[src/rtl/cam_cfg_pkg.sv]
// Shared types and table-entry helpers for the camera bring-up controller.
package cam_cfg_pkg;

  typedef enum logic [2:0] {
    S_IDLE, S_RST_HOLD, S_RST_WAIT, S_FETCH, S_WRITE, S_DELAY, S_DONE, S_ERROR
  } cfg_state_e;

  typedef enum logic [1:0] {PH_START, PH_BIT, PH_ACK, PH_STOP} i2c_phase_e;

  localparam logic [15:0] CFG_END   = 16'hFFFF;
  localparam logic [15:0] CFG_DELAY = 16'hFFFE;

  function automatic logic [15:0] ent_addr(input logic [23:0] e);
    return e[23:8];
  endfunction

  function automatic logic [7:0] ent_data(input logic [23:0] e);
    return e[7:0];
  endfunction

endpackage

[src/rtl/i2c_byte_wr.sv]
// One-byte SCCB/I2C writer: emits START on the first byte of a transfer,
// keeps SCL low between bytes, and closes with STOP on `last` or NACK.
module i2c_byte_wr import cam_cfg_pkg::*; #(
  parameter int QTR = 125
) (
  input  logic       clk_50m_i,
  input  logic       rst_ni,
  input  logic       go_i,
  input  logic       last_i,
  input  logic [7:0] byte_i,
  input  logic       sda_in_i,
  output logic       rdy_o,
  output logic       ack_ok_o,
  output logic       nack_o,
  output logic       scl_oe_o,
  output logic       sda_oe_o
);

  localparam logic [15:0] QM1 = 16'(QTR - 1);

  i2c_phase_e  ph_q;
  logic [15:0] qcnt_q;
  logic [1:0]  qtr_q;
  logic [2:0]  bit_q;
  logic [7:0]  sh_q;
  logic        act_q, open_q, last_q, nk_q, ack_q, nak_q, scl_q, sda_q;
  logic        tick;

  assign tick     = act_q && (qcnt_q == QM1);
  assign rdy_o    = ~act_q;
  assign ack_ok_o = ack_q;
  assign nack_o   = nak_q;
  assign scl_oe_o = scl_q;
  assign sda_oe_o = sda_q;

  always_ff @(posedge clk_50m_i or negedge rst_ni) begin
    if (!rst_ni) begin
      ph_q <= PH_START; qcnt_q <= '0; qtr_q <= '0; bit_q <= '0; sh_q <= '0;
      act_q <= 1'b0; open_q <= 1'b0; last_q <= 1'b0; nk_q <= 1'b0;
      ack_q <= 1'b0; nak_q <= 1'b0; scl_q <= 1'b0; sda_q <= 1'b0;
    end else begin
      ack_q <= 1'b0;
      nak_q <= 1'b0;
      if (!act_q) begin
        qcnt_q <= '0;
        if (go_i) begin
          act_q <= 1'b1; sh_q <= byte_i; last_q <= last_i; qtr_q <= '0; bit_q <= 3'd7;
          if (open_q) begin
            ph_q <= PH_BIT; scl_q <= 1'b1; sda_q <= ~byte_i[7];
          end else begin
            ph_q <= PH_START; scl_q <= 1'b0; sda_q <= 1'b0;
          end
        end
      end else if (!tick) begin
        qcnt_q <= qcnt_q + 16'd1;
      end else begin
        qcnt_q <= '0;
        qtr_q  <= qtr_q + 2'd1;
        case (ph_q)
          PH_START:
            if (qtr_q == 2'd0) sda_q <= 1'b1;
            else begin
              ph_q <= PH_BIT; qtr_q <= '0; open_q <= 1'b1;
              scl_q <= 1'b1; sda_q <= ~sh_q[7];
            end
          PH_BIT:
            case (qtr_q)
              2'd1: scl_q <= 1'b0;
              2'd3: begin
                scl_q <= 1'b1;
                if (bit_q == 3'd0) begin
                  ph_q <= PH_ACK; sda_q <= 1'b0;
                end else begin
                  bit_q <= bit_q - 3'd1; sh_q <= {sh_q[6:0], 1'b0}; sda_q <= ~sh_q[6];
                end
              end
              default: ;
            endcase
          PH_ACK:
            case (qtr_q)
              2'd1: scl_q <= 1'b0;
              2'd2: nk_q <= sda_in_i;
              2'd3: begin
                scl_q <= 1'b1;
                // Between bytes SCL stays low with SDA released until the next go.
                if (nk_q || last_q) begin
                  ph_q <= PH_STOP; sda_q <= 1'b1;
                end else begin
                  act_q <= 1'b0; ack_q <= 1'b1;
                end
              end
              default: ;
            endcase
          PH_STOP:
            case (qtr_q)
              2'd0: scl_q <= 1'b0;
              2'd1: sda_q <= 1'b0;
              default: begin
                act_q <= 1'b0; open_q <= 1'b0; qtr_q <= '0;
                ack_q <= ~nk_q; nak_q <= nk_q;
              end
            endcase
          default: ph_q <= PH_START;
        endcase
      end
    end
  end

endmodule

[src/rtl/cam_cfg_ctrl.sv]
// MIPI sensor bring-up: sensor reset sequencing, then a walk of the register
// ROM issuing one I2C byte-write per entry, with delay and end-marker entries.
module cam_cfg_ctrl import cam_cfg_pkg::*; #(
  parameter int         CLK_HZ       = 50_000_000,
  parameter int         I2C_HZ       = 100_000,
  parameter logic [6:0] DEV_ADDR     = 7'h36,
  parameter int         RST_HOLD_CYC = 500_000,
  parameter int         POST_RST_CYC = 1_000_000,
  parameter int         MS_CYC       = CLK_HZ / 1000,
  parameter int         IDX_W        = 8
) (
  input  logic             clk_50m,
  input  logic             rst_n,
  input  logic             start,
  output logic [IDX_W-1:0] tbl_idx,
  input  logic [23:0]      tbl_entry,
  output logic             mipi_rst,
  output logic             scl_oe,
  output logic             sda_oe,
  input  logic             sda_in,
  output logic             busy,
  output logic             done,
  output logic             error,
  output logic [IDX_W-1:0] err_idx
);

  localparam int          QTR  = CLK_HZ / (4 * I2C_HZ);
  localparam logic [31:0] MS_W = 32'(MS_CYC);

  cfg_state_e       st_q;
  logic [31:0]      cnt_q;
  logic [IDX_W-1:0] tbl_idx_q, err_idx_q;
  logic [23:0]      entry_q;
  logic [1:0]       bsel_q;
  logic             go_q, fwait_q, mipi_rst_q, busy_q, done_q, error_q;
  logic             rdy, ack_ok, nack, adv;
  logic [15:0]      ra;
  logic [7:0]       wbyte;

  assign ra = ent_addr(entry_q);

  always_comb begin
    wbyte = {DEV_ADDR, 1'b0};
    case (bsel_q)
      2'd1:    wbyte = ra[15:8];
      2'd2:    wbyte = ra[7:0];
      2'd3:    wbyte = ent_data(entry_q);
      default: wbyte = {DEV_ADDR, 1'b0};
    endcase
  end

  // Entry finished: a write fully ACKed, a delay expired, or a zero-length delay.
  always_comb begin
    adv = 1'b0;
    case (st_q)
      S_WRITE: adv = ack_ok && (bsel_q == 2'd3);
      S_DELAY: adv = (cnt_q == 32'd0);
      S_FETCH: adv = !fwait_q && ent_addr(tbl_entry) == CFG_DELAY && ent_data(tbl_entry) == 8'd0;
      default: adv = 1'b0;
    endcase
  end

  always_ff @(posedge clk_50m or negedge rst_n) begin
    if (!rst_n) begin
      st_q <= S_IDLE; cnt_q <= '0; tbl_idx_q <= '0; err_idx_q <= '0; entry_q <= '0;
      bsel_q <= '0; go_q <= 1'b0; fwait_q <= 1'b0;
      mipi_rst_q <= 1'b0; busy_q <= 1'b0; done_q <= 1'b0; error_q <= 1'b0;
    end else begin
      go_q <= 1'b0;
      case (st_q)
        S_IDLE, S_DONE, S_ERROR:
          if (start) begin
            done_q <= 1'b0; error_q <= 1'b0; mipi_rst_q <= 1'b0; busy_q <= 1'b1;
            cnt_q <= 32'(RST_HOLD_CYC - 1); st_q <= S_RST_HOLD;
          end
        S_RST_HOLD:
          if (cnt_q == 32'd0) begin
            mipi_rst_q <= 1'b1; cnt_q <= 32'(POST_RST_CYC - 1); st_q <= S_RST_WAIT;
          end else cnt_q <= cnt_q - 32'd1;
        S_RST_WAIT:
          if (cnt_q == 32'd0) begin
            tbl_idx_q <= '0; fwait_q <= 1'b1; st_q <= S_FETCH;
          end else cnt_q <= cnt_q - 32'd1;
        S_FETCH:
          if (fwait_q) fwait_q <= 1'b0;
          else begin
            entry_q <= tbl_entry;
            if (ent_addr(tbl_entry) == CFG_END) begin
              st_q <= S_DONE; busy_q <= 1'b0; done_q <= 1'b1;
            end else if (ent_addr(tbl_entry) == CFG_DELAY) begin
              if (ent_data(tbl_entry) != 8'd0) begin
                cnt_q <= {24'd0, ent_data(tbl_entry)} * MS_W - 32'd1;
                st_q  <= S_DELAY;
              end
            end else begin
              bsel_q <= '0; go_q <= 1'b1; st_q <= S_WRITE;
            end
          end
        S_WRITE:
          if (nack) begin
            err_idx_q <= tbl_idx_q; error_q <= 1'b1; busy_q <= 1'b0; st_q <= S_ERROR;
          end else if (ack_ok && bsel_q != 2'd3) begin
            bsel_q <= bsel_q + 2'd1; go_q <= 1'b1;
          end
        S_DELAY:
          if (cnt_q != 32'd0) cnt_q <= cnt_q - 32'd1;
        default: st_q <= S_IDLE;
      endcase
      if (adv) begin
        if (&tbl_idx_q) begin
          st_q <= S_DONE; busy_q <= 1'b0; done_q <= 1'b1;
        end else begin
          tbl_idx_q <= tbl_idx_q + 1'b1; fwait_q <= 1'b1; st_q <= S_FETCH;
        end
      end
    end
  end

  i2c_byte_wr #(.QTR(QTR)) u_i2c (
    .clk_50m_i (clk_50m),
    .rst_ni    (rst_n),
    .go_i      (go_q),
    .last_i    (bsel_q == 2'd3),
    .byte_i    (wbyte),
    .sda_in_i  (sda_in),
    .rdy_o     (rdy),
    .ack_ok_o  (ack_ok),
    .nack_o    (nack),
    .scl_oe_o  (scl_oe),
    .sda_oe_o  (sda_oe)
  );

  assign tbl_idx  = tbl_idx_q;
  assign err_idx  = err_idx_q;
  assign mipi_rst = mipi_rst_q;
  assign busy     = busy_q;
  assign done     = done_q;
  assign error    = error_q;

endmodule

[config.mk]
export PLATFORM = ihp-sg13g2
export DESIGN_NAME = cam_cfg_ctrl
export DESIGN_NICKNAME = d
export VERILOG_FILES = /design/src/rtl/cam_cfg_pkg.sv /design/src/rtl/i2c_byte_wr.sv /design/src/rtl/cam_cfg_ctrl.sv
export SDC_FILE = /design/constraint.sdc
export NUM_CORES = 1
export LEC_CHECK = 0
export ABC_AREA = 0
export ABC_CLOCK_PERIOD_IN_PS = 2500
export BUFFER_PORTS_ARGS = -buffer_cell sg13g2_buf_4
export CORE_MARGIN = 30
export CORE_UTILIZATION = 59
export DETAILED_ROUTE_END_ITERATION = 8
export GPL_ROUTABILITY_DRIVEN = 0
export GPL_TIMING_DRIVEN = 0
export PLACE_DENSITY = 0.79
export SYNTH_ARGS = -nofsm -noshare
export SYNTH_HDL_FRONTEND = slang
export SYNTH_SLANG_ARGS = --single-unit
export TNS_END_PERCENT = 20
[constraint.sdc]
create_clock -name clk_50m -period 2.5 [get_ports clk_50m]
set_input_delay 0.25 -clock clk_50m [delete_from_list [all_inputs] [get_ports clk_50m]]
set_output_delay 0.25 -clock clk_50m [all_outputs]
set_load 0.01 [all_outputs]
# == After elaboration in Yosys (flattened, before gate mapping) ==
# Index checks and enable logic that the tools add are counted.
# totals
in_bits,28
register_bits,122
out_inout_bits,22
# classes
muxes,128
reduce_logical,41
multipliers,1
n_eq_ne,53
n_bitwise,6
addsub,7
# op_table
operator,n
2-to-1 mux 32 bit,8
one-hot mux 32 bit (5 select lines),1
2-to-1 mux 8 bit,10
2-to-1 mux 1 bit,55
2-to-1 mux 3 bit,16
2-to-1 mux 2 bit,18
"inequality test 2 bit, second input constant",18
"inequality test 3 bit, second input constant",11
"equality test 16 bit, second input constant",2
zero test 32 bit,1
2-to-1 mux 16 bit,2
nonzero test 32 bit,1
"subtractor 32 x 1 -> 32 bit, second input constant",1
"subtractor 24 x 1 -> 25 bit, second input constant",1
one-hot mux 8 bit (3 select lines),1
AND reduction 8 bit,3
"multiplier 8 x 12 -> 20 bit, second input constant",1
one-hot mux 1 bit (2 select lines),9
"adder 16 x 1 -> 16 bit, second input constant",1
"equality test 16 x 7 -> 1 bit, second input constant",1
one-hot mux 3 bit (5 select lines),1
AND reduction 5 bit,3
"equality test 2 bit, second input constant",6
"equality test 3 bit, second input constant",4
32 further kinds,61

# == Depth between registers and ports, before layout ==
# Gate-level depths: netlist of run 1.
# logic_depth
ltp_word,7
mapped_depth,18

# == Modules after synthesis ==
# Synthesis of run 1 repeated with hierarchy kept, for this count alone.
# hier_totals
cells_unflattened,1146
area_unflattened_um2,16407.5
# by_module_without_submodules
module,area_per_inst_um2,cells_per_inst,instances,seq_area_each_um2
cam_cfg_ctrl,12593.7,932,1,4066.1
i2c_byte_wr,3813.8,214,1,1910.6

# == Least setup slack after synthesis of run 1 ==
# Ideal clock, no wire load.
# synth_path
path_kind,in2reg
from,in tbl_entry[2]
to,reg cnt_q[26]
setup_ps,122
required_ps,2378
arrival_ps,2213
path_slack_ps,165
path_stages,15
path_cell_list,buf_4 -> xnor2_1 -> xnor2_1 -> xnor2_1 -> o21ai_1 -> a21o_1 -> a221oi_1 -> mux2_1 -> nor3_1 -> nand4_1 -> a21oi_1 -> buf_4 -> nand2b_1 -> buf_4 -> o21ai_1
# synth_between
elab_chain_cells,7
elab_cells_between_ends,10
# synth_rtl
item,line_no,source
from (decl),cam_cfg_ctrl.sv:16,"input logic [23:0] tbl_entry,"
multiplier 8 x 12 -> 20 bit,cam_cfg_ctrl.sv:92,"cnt_q <= {24'd0, ent_data(tbl_entry)} * MS_W - 32'd1;"
subtractor 24 x 1 -> 25 bit,cam_cfg_ctrl.sv:92,
2-to-1 mux 32 bit,cam_cfg_ctrl.sv:91,if (ent_data(tbl_entry) != 8'd0) begin
2-to-1 mux 32 bit,cam_cfg_ctrl.sv:90,end else if (ent_addr(tbl_entry) == CFG_DELAY) begin
2-to-1 mux 32 bit,cam_cfg_ctrl.sv:88,if (ent_addr(tbl_entry) == CFG_END) begin
2-to-1 mux 32 bit,cam_cfg_ctrl.sv:85,if (fwait_q) fwait_q <= 1'b0;
one-hot mux 32 bit (5 select lines),cam_cfg_ctrl.sv:70,case (st_q)
to (signal assigned),cam_cfg_ctrl.sv:79,end else cnt_q <= cnt_q - 32'd1;
to (signal assigned),cam_cfg_ctrl.sv:83,end else cnt_q <= cnt_q - 32'd1;
to (signal assigned),cam_cfg_ctrl.sv:92,
to (decl),cam_cfg_ctrl.sv:31,logic [31:0] cnt_q;
# Parallel ways exist; a longest one is shown, timed or not. The select of a mux whose other input is x is not followed.
# A chain may end at the register's enable or synchronous reset.

# == Worst setup path after layout of run 1 ==
# layout_path
from,in tbl_entry[4]
to,reg tbl_idx_q[6] (netlist: tbl_idx[6])
# layout_between
elab_chain_cells,4
# layout_rtl
item,line_no,source
zero test 8 bit,cam_cfg_ctrl.sv:58,S_FETCH: adv = !fwait_q && ent_addr(tbl_entry) == CFG_DELAY && ent_data(tbl_entry) == 8'd0;
logical AND 1 bit,cam_cfg_ctrl.sv:58,
one-hot mux 1 bit (3 select lines),cam_cfg_ctrl.sv:55,case (st_q)
2-to-1 mux 8 bit,cam_cfg_ctrl.sv:109,if (adv) begin
to (signal assigned),cam_cfg_ctrl.sv:65,st_q <= S_IDLE; cnt_q <= '0; tbl_idx_q <= '0; err_idx_q <= '0; entry_q <= '0;
to (signal assigned),cam_cfg_ctrl.sv:82,tbl_idx_q <= '0; fwait_q <= 1'b1; st_q <= S_FETCH;
to (signal assigned),cam_cfg_ctrl.sv:113,tbl_idx_q <= tbl_idx_q + 1'b1; fwait_q <= 1'b1; st_q <= S_FETCH;
to (decl),cam_cfg_ctrl.sv:32,"logic [IDX_W-1:0] tbl_idx_q, err_idx_q;"
# Every way passes these cells.

==> results of run 1 <==
==> synthesized netlist by cell type, types with 32 or more instances <==
cell / instances
a21oi_1: 73
a22oi_1: 51
and2_1: 32
buf_1: 56
dfrbpq_1: 122
inv_1: 41
mux2_1: 51
nand2_1: 95
nand3_1: 40
nor2_1: 128
nor2b_1: 43
o21ai_1: 137
xnor2_1: 43
==> worst max path at each step <==
stage                       from         end  cells past startpoint
global placement    tbl_entry[1]   cnt_q[13]                     14
detailed placement  tbl_entry[5]        busy                     21
floorplan           tbl_entry[2]   cnt_q[26]                     15
global route        tbl_entry[4]  tbl_idx[6]                     27
finish              tbl_entry[4]  tbl_idx[6]                     27
CTS                 tbl_entry[7]   cnt_q[15]                     30
==> where the power goes <==
part           switching, mW  internal, mW  total (mW)
logic                  0.385         0.312       0.697
clock network          0.760          1.90        2.66
registers                  0          2.57        2.57
==> critical path: stages <==
cell	delay, ns
buf_8	0.06
buf_8	0.07
buf_4	0.11
nor2b_2	0.16
a22oi_1	0.15
buf_1	0.11
nand2_1	0.04
a221oi_1	0.07
buf_2	0.13
buf_1	0.08
buf_1	0.06
buf_1	0.06
buf_1	0.06
buf_1	0.06
buf_1	0.07
buf_1	0.07
buf_1	0.06
mux2_1	0.12
nor3_2	0.12
and4_1	0.19
a22oi_1	0.08
buf_8	0.11
buf_8	0.09
buf_16	0.07
buf_4	0.09
o21ai_1	0.11
o21ai_1	0.07
==> stage by stage <==
stage               setup WS [ns]  utilization  cell area (µm²)
CTS                      -0.00687        0.710            19600
finish                    -0.0142        0.738            20400
global route               -0.105        0.738            20400
floorplan                   0.165            -            16400
detailed placement          -1.00        0.640            17700
global placement           -0.347        0.616            17000
==> layer usage <==
layer / vias to the layer above / global-route usage
Metal5: - / 0.000203
Metal2: 4521 / 0.255
Metal3: 615 / 0.151
Metal4: 27 / 0.00752
Metal1: 4683 / -
==> state kept, by name (all words and copies together), names as in the netlist, 2 cells and up <==
name          flops
u_i2c.qcnt_q     16
entry_q          24
u_i2c.sh_q        8
u_i2c.ph_q        2
tbl_idx           8
cnt_q            32
bsel_q            2
st_q              3
u_i2c.bit_q       3
err_idx           8
u_i2c.qtr_q       2
==> cell families (layout without fill, tap and decap cells) <==
| group | Yosys count | count (layout) |
|---|---|---|
| AOI/OAI and AO/OA | 306 | 306 |
| and+or+nand+nor | 485 | 485 |
| buffers and inverters | 138 | 403 |
| DFF | 122 | 122 |
| xor gates and xnor gates | 62 | 62 |
| muxes | 52 | 52 |
==> what timing repair did <==
item	CTS	global route
setup buffers	33	48
setup endpoints to repair	46	40
gates resized for setup	47	78
pin swaps	19	38
==> final cells by class <==
class                           count  share of cell area
Multi-Input combinational cell    905               0.456
Sequential cell                   122               0.293
Timing Repair Buffer              214               0.111
Clock buffer                       49              0.0738
Buffer                             93              0.0537
Inverter                           41              0.0111
Clock inverter                      6             0.00160
==> impl_results.md, run 1 <==
- Compound-cell area share of the yosys netlist: 0.188
- Failing checks: max-fanout violations, negative setup slack
- Max clock buf depth: 3
- Storage element area: 0.00598 mm²
- Full die area: 0.0513 mm²
- Mapped cell area: 0.0164 mm²
- Sequential area share after synthesis: 0.365
- Core area: approximately 0.028 mm²
- Pwr Density: around 290 mW/mm²
- Flop2flop setup slack: 0.20 ns
- Slew headroom: 0.819
- HPWL after detailed placement: between 20000 and 30000 µm
- Clock latency on the worst-skew pair: about 0.37 ns
- TNS Setup: -0.0142 ns
- Area Growth Syn to Fin: 24.5%
- Reg2Reg Capture Point: cnt_q[10]
- Main combinational cell family by area after synthesis: simple AND/OR/NAND/NOR gates
- Top cell type's share of synthesized area: 0.365
- Iteration-0 DRC count of the detailed router: 990
- Starting density of the core: 0.593
- CP arrival: 2.76 ns
- IO Count: 50
- CTS clk-pin slew, worst paths: roughly 0.020 ns
- RSZ-0062 raised after global routing: yes
- Max VDD drop: about 3.0 mV
- Hold Path Origin: tbl_entry[13]
- Distinct cells, synth: 35
- Flops & latches, synth: between 100 and 150
- Post-Layout Cell Count: 1430
- DR vias: 9846
- Mux share of post-synthesis cell area: 0.0589
- Initial antenna violation count: 0
- Highest metal used: Metal5
- Num CTS Buffers: 49
- Max Fanout on Critical Path: 8
- Routed length on Metal2: 19300 µm
- CTS tree: built
- Critical Path Source Type: input pin
- Ys flop type: dfrbpq_1
- Worst R2R Start: cnt_q[0]
- Final Setup Violations: 1
- Tapcells: 0
- Chip width: ~230 µm
- Status: finished with violations
- Placed cell count: around 1.3k
- Most common cell after layout, fill and taps aside: buf_1
- Max cap viols: 0
- Power Total: roughly 5.9 mW
- Slew Limit Fails: 0
- Crit. End Element: register
- DR pass1 iterations: 4
- Simple logic cell fraction of the synthesized area: 0.258
- Metal3 WL: roughly 17000 µm
- Routed wl Metal4: 3820 µm
- Fin nets: between 1k and 1.5k
- TritonCTS sink count: approximately 120
- First-pass GRT wire length: approximately 61000 µm
- Max-fanout violation count: 1
- XOR/XNOR Fraction of Synth Area: 0.0550
- WHS: roughly 0.044 ns
- Multi-input logic area: 0.00930 mm²
- Period minus WS final: 2.51 ns
- H-tree depth: 5
- Total GRT Usage: 0.100
- P_leak: approximately 610 nW
- Ant diodes: 0
- Die Span Y: about 230 µm
- Clock skew: between 0.015 and 0.02 ns
- Synth warnings: 1
- Required @ worst endpoint: 2.74 ns
- Syn Area/Cell: between 10 and 15 µm²
- Ranking of synthesized cells by area: dfrbpq_1, o21ai_1, nor2_1
- Worst Slack Setup Final: -0.0142 ns
- Final hold violations: 0
- Worst reg-to-reg path cell count: 18
- Syn Nets: 1193
- WS Path Type: input pin to register
- PortBufs: 44
- Vias in the first global route: around 9.2k
- Fillers: 1253
- Syn Inst Count: 1165
- Root Buffer: buf_8
- Share of post-route cells with drive strength above 1: 0.154
- Vias per std cell: roughly 6.9
- Worst-margin pin slew: roughly 0.45 ns
- Top cell type by total area after synthesis: dfrbpq_1
- Drc violations: 0
- Routed length per placed instance: around 28 µm
- Final antenna-violating net count: 0
- Worst Hold Depth: 3
- Largest net degree at the start of global routing: 17
- Maximum clock rate: just under 400 MHz
- Routed wire length: 40100 µm
- Row count: 44
- WHS Endpoint: entry_q[13]
- Tcrit/Tclk final: 1.01
- Worst min path class: input pin to register
- CTS hold repair buffers: 0
- Total gr overflow: 0
- Most frequent cells in the layout: buf_1, o21ai_1, nor2_1, dfrbpq_1, nand2_1
No activity file was read; power rests on OpenSTA's default activity.
==> run 2, diff against run 1 <==
Settings changed: RECOVER_POWER set to 25.
==> run 2 against run 1 <==
Net effect: the flow still finishes with violations (max-fanout violations, negative setup slack); design area unchanged; die area unchanged; sequential share of layout area unchanged; via count about the same; worst hold slack better by 0.0027 ns; sequential power about the same; utilization unchanged; clock-buffer cell count unchanged; wire length about the same; highest routed layer unchanged.
==> impl_results.md, run 2 (synthesis gave the netlist of run 1 again) <==
- Slowest stage delay, CP: roughly 0.19 ns
- Iteration-0 DRC count of the detailed router: 1001
- IO Count: 50
- Multi-input logic area: 0.00930 mm²
- Tapcells: 0
- Area Growth Syn to Fin: 24.5%
- Vias in the first global route: just over 9k
- Worst Setup EP: tbl_idx[6]
- Storage element area: approximately 0.0060 mm²
- Worst Slack Setup Final: -0.0166 ns
- Num CTS Buffers: 49
- Row count: 44
- Tcrit/Tclk final: 1.01
- PortBufs: 44
- Total gr overflow: 0
- Post-layout util: 0.738
- Final Setup Violations: 1
- First-pass GRT wire length: 61200 µm
- Max cap viols: 0
- Max clock buf depth: 3
- RSZ-0062 raised after global routing: yes
- Clock latency on the worst-skew pair: between 0.3 and 0.4 ns
- Worst R2R Start: cnt_q[0]
- H-tree depth: 5
- Routed length per placed instance: ~28 µm
- Vias per std cell: between 6 and 7
- Max Fanout on Critical Path: 8
- Biggest regs: cnt_q: 32 flops, entry_q: 24 flops, u_i2c.qcnt_q: 16 flops
- Fillers: between 1k and 1.5k
- Clock skew: 0.0117 ns
- Worst reg-to-reg path cell count: 18
- Required @ worst endpoint: ~2.7 ns
- Final hold violations: 0
- TNS Setup: -0.0166 ns
- Cell family with the largest share of critical-path delay: buffers and inverters
- Max-fanout violation count: 1
- Reg2Reg Capture Point: cnt_q[10]
- Ant diodes: 0
- Max VDD drop: between 2 and 3 mV
- Period minus WS final: around 2.5 ns
- Most common cell after layout, fill and taps aside: buf_1
- TritonCTS sink count: 122
- Die Span Y: ~230 µm
- WS Path Type: input pin to register
- Root Buffer: buf_8
- Routed wire length: 40100 µm
- Pwr Density: 290 mW/mm²
- CTS tree: built
- CTS hold repair buffers: 0
- Drc violations: 0
- Full die area: between 0.05 and 0.06 mm²
- Critical Path Start: tbl_entry[4]
- Failing checks: max-fanout violations, negative setup slack
- Cell depth of the worst setup path: 27
- Largest net degree at the start of global routing: 17
- WHS: between 0.04 and 0.05 ns
- Slew headroom: 0.817
- Worst min path class: input pin to register
- CP Buf/Inv Count: 17
- Slowest stage cell, crit path: and4_1
- Status: finished with violations
- Placed instance area: 0.0177 mm²
- Starting density of the core: 0.593
- Core area: 0.0276 mm²
- DR vias: 9843
- DR pass1 iterations: 5
- Initial antenna violation count: 0
- Fin nets: ~1.5k
- Flop2flop setup slack: roughly 0.2 ns
- CTS clk-pin slew, worst paths: ~0.020 ns
- Pre-CTS WS: -1.00 ns
- Crit. End Element: register
- Share of post-route cells with drive strength above 1: 0.153
- HPWL after detailed placement: 29200 µm
- Final antenna-violating net count: 0
- P_leak: 606 nW
- Maximum clock rate: between 300 and 400 MHz
- Total GRT Usage: 0.100
- Register name with the most flops: cnt_q
- Critical Path Most Common Cell: buf_1
- Worst-margin pin slew: about 0.46 ns
- Largest register FFs: 32
- Slew Limit Fails: 0
- Critical Path Source Type: input pin
- Fin area: ~0.020 mm²
- Chip width: around 230 µm
- CP arrival: 2.76 ns
- Most frequent cells in the layout: buf_1, o21ai_1, nor2_1, dfrbpq_1, nand2_1
-- run 2: cell type report --
type,instances,share of cell area
clock buffers,49,0.0738
flip-flops and latches,122,0.293
multi-input cells,905,0.456
clock inverters,6,0.00160
repair buffers,214,0.111
plain buffers,93,0.0537
inverters,41,0.0111
-- run 2: repair_timing --
action	CTS	global route
setup buffers	33	48
resized for setup	47	78
setup endpoints to repair	46	40
pin swaps	19	38
-- run 2: worst register-to-register path: stages (launching register included) --
cell and delay, ns:
dfrbpq_1 0.17, buf_4 0.09, nor4_2 0.18, and4_2 0.24, and4_1 0.16, buf_4 0.12
nand3b_1 0.09, buf_2 0.11, or2_1 0.15, nand2_1 0.08, a21oi_2 0.08, a21oi_2 0.09
nor2_1 0.06, or2_1 0.10, buf_1 0.10, buf_4 0.10, buf_4 0.10, a22oi_1 0.10
o21ai_1 0.07
-- run 2: metrics by stage --
stage,instances,power [mW]
after global placement,1209,3.08
after global routing,1430,6.11
after detailed placement,1301,3.11
final,1430,5.92
after floorplan,1165,2.94
after CTS,1389,5.84
-- run 2: layer usage --
metal,wire [µm],track usage,vias to the layer above
Metal2,19300,0.255,4518
Metal4,3880,0.00752,40
Metal3,16600,0.151,599
Metal5,272,0.000203,-
Metal1,-,-,4686
-- run 2: where the power goes --
group / total, mW / internal [mW] / switching (mW)
Combinational: 0.696 / 0.311 / 0.385
Sequential: 2.57 / 2.57 / 0
Clock: 2.66 / 1.90 / 0.759
Total: 5.92 / 4.78 / 1.14
-- run 2: worst min path at each step --
| stage | from | endpoint | slack (ns) | cells past startpoint |
|---|---|---|---|---|
| final | tbl_entry[13] | entry_q[13] | 0.05 | 3 |
| after global routing | tbl_entry[11] | entry_q[11] | 0.002 | 3 |
| after CTS | tbl_entry[13] | entry_q[13] | 0.03 | 3 |
| after detailed placement | err_idx[3] | err_idx[3] | 0.28 | 2 |
| after global placement | u_i2c.sh_q[4] | u_i2c.sh_q[4] | 0.27 | 2 |
| after floorplan | u_i2c.sh_q[1] | u_i2c.sh_q[1] | 0.26 | 2 |
==> run 3, diff against run 2 <==
Settings changed: ABC_CLOCK_PERIOD_IN_PS 2500 to 2100, CORE_UTILIZATION 59 to 57, GPL_TIMING_DRIVEN 0 to not set, REMOVE_ABC_BUFFERS set to 1.
Clock period 2.5 ns to 2.1 ns, I/O delays scaled along.
==> run 3 against run 2 <==
Net effect: the run ends with max-fanout violations unresolved; first-iteration DRC count down 15%; die area up 2.6%; highest routed layer unchanged; register-to-register slack worse by 0.17 ns; cell count up 7.1%; power up 19%; global-route usage down 0.42 points; non-clock buffer count up 101; critical path depth down 10; via count up 1.7%; utilization up 1.3 points.
==> impl_results.md, run 3 (synthesis gave the netlist of run 1 again) <==
- Status: finished with violations
- Failing checks: max-fanout violations
- Clock skew: ~0.018 ns
- Max cap viols: 0
- Starting density of the core: 0.583
- Pre-CTS WS: -0.368 ns
- Maximum clock rate: around 480 MHz
- Ant diodes: 0
- CP arrival: between 2 and 2.5 ns
- Placed cell count: 1440
- Fin nets: between 1.5k and 2k
- IO Count: 50
- CTS clk-pin slew, worst paths: 0.02 ns
- Required @ worst endpoint: 2.33 ns
- Final Setup Violations: 0
- Slowest stage cell, crit path: mux2_1
- Final antenna-violating net count: 0
- Tcrit/Tclk final: 0.998
- Crit-path cells: buf_8 -> buf_8 -> buf_1 -> nand2_1 -> nand4_1 -> and3_1 -> and4_1 -> a21o_1 -> a221oi_1 -> mux2_1 -> nor3_2 -> nand4_1 -> buf_2 -> o21ai_1 -> buf_2 -> a221oi_1 -> o21ai_1
- Flop2flop setup slack: ~0.030 ns
- Routed length per placed instance: around 26 µm
- Clock latency on the worst-skew pair: between 0.3 and 0.4 ns
- Critical Path Source Type: input pin
- PortBufs: between 40 and 50
- CTS tree: built
- Chip width: between 200 and 250 µm
- Crit. End Element: register
- HPWL after detailed placement: between 20000 and 30000 µm
- Slowest stage delay, CP: roughly 0.23 ns
- Max VDD drop: 6.46 mV
- Die Span Y: ~230 µm
- H-tree depth: 5
- TritonCTS sink count: ~120
- Core area: approximately 0.028 mm²
- Root Buffer: buf_8
- Max Fanout on Critical Path: 8
- Area Growth Syn to Fin: 28.9%
- Largest net degree at the start of global routing: 17
- Max-fanout violation count: 1
- Sw Share: 0.190
- WS Path Type: input pin to register
- Share of post-route cells with drive strength above 1: 0.137
- First-pass GRT wire length: between 60000 and 70000 µm
- Pwr Density: roughly 330 mW/mm²
- RSZ-0062 raised after global routing: yes
- Psw: roughly 1.3 mW
- Iteration-0 DRC count of the detailed router: approximately 850
- Largest register FFs: 32
- Vias per std cell: between 6 and 7
- Most common cell after layout, fill and taps aside: buf_1
- Slew Limit Fails: 0
- Row count: 44
- Tapcells: 0
- Worst Slack Setup Final: a little under 0.005 ns
- Register name with the most flops: cnt_q
- Total GRT Usage: 0.0961
- P_leak: just over 600 nW
- Cell family with the largest share of critical-path delay: simple AND/OR/NAND/NOR gates
- Slew headroom: 0.847
- Max clock buf depth: 3
- Routed wire length: between 30000 and 40000 µm
- Num CTS Buffers: between 40 and 50
- Total gr overflow: 0
- Final hold violations: 0
- Initial antenna violation count: 0
- DR pass1 iterations: 5
- Post-Layout Cell Count: around 1.5k
- Worst min path class: input pin to register
- Vias in the first global route: between 9k and 10k
- Worst-margin pin slew: 0.384 ns
- CP Buf/Inv Count: 5
- Period minus WS final: about 2.1 ns
- DR vias: between 10k and 15k
- Int Pwr: 5.69 mW
- Full die area: between 0.05 and 0.06 mm²
- Clock power frac: 0.451
- Biggest regs: cnt_q: 32 flops, entry_q: 24 flops, u_i2c.qcnt_q: 16 flops
- Comb power frac: 0.114
- Drc violations: 0
- Most frequent cells in the layout: buf_1, o21ai_1, nor2_1, dfrbpq_1, nand2_1
- Reg power frac: 0.435
-- run 3: per-layer routing --
metal | wire length (µm) | global-route usage | vias up
Metal1 | - | - | 4883
Metal3 | 15400 | 0.132 | 552
Metal2 | 20900 | 0.264 | 4567
Metal4 | 3140 | 0.00395 | 4
Metal5 | 6 | 0 | -
-- run 3: power groups by stage --
| stage | Sequential, mW | Combinational [mW] | Clock [mW] |
|---|---|---|---|
| finish | 3.06 | 0.805 | 3.17 |
| global route | 3.05 | 0.877 | 3.30 |
| CTS | 3.06 | 0.733 | 3.18 |
| detailed placement | 3.08 | 0.727 | 0 |
| global placement | 3.08 | 0.710 | 0 |
| floorplan | 3.08 | 0.352 | 0 |
-- run 3: path summary, 6_finish.rpt --
| check | startpoint | to | depth (start not counted) |
|---|---|---|---|
| min in group asynchronous | rst_n | bsel_q[0] | 2 |
| worst max-delay path | tbl_entry[2] | cnt_q[18] | 17 |
| worst min register to register | u_i2c.sh_q[7] | u_i2c.sh_q[7] | 2 |
| worst max register to register | cnt_q[0] | st_q[0] | 13 |
| max in group asynchronous | rst_n | cnt_q[27] | 4 |
| worst min-delay path | tbl_entry[14] | entry_q[14] | 3 |
-- run 3: what timing repair did --
item                       4_1_cts  5_1_grt
hold buffers                     2        1
setup buffers                    1       32
pin swaps                        1       59
hold endpoints to repair         2        1
gates resized for setup          2       79
setup endpoints to repair       33       45
-- run 3: area by class of cell --
class	instances	area, µm²
Inverter	41	227
Clock buffer	49	1500
Fill cell	1183	7000
Multi-Input combinational cell	905	9330
Timing Repair Buffer	408	4040
Sequential cell	122	5980
Clock inverter	6	32.7
-- run 3: worst reg2reg max path, delay by kind of cell, from the launching register on --
family	cells	stage delay [ns]
simple gates	8	1.19
flops	1	0.19
buf+inv	3	0.33
compound gates	2	0.23
-- run 3: through the flow --
stage	TNS (ns)	utilization	hold slack [ns]	instance area [µm²]	power, mW
2_1_floorplan	-40.30	-	0.262	15400	3.43
3_3_place_gp	-11.88	0.668	0.273	18800	3.79
3_5_place_dp	-14.44	0.668	0.278	18800	3.81
4_1_cts	0	0.724	0.000780	20400	6.97
5_1_grt	-2.91	0.751	0.00163	21100	7.23
6_report	0	0.751	0.0344	21100	7.03
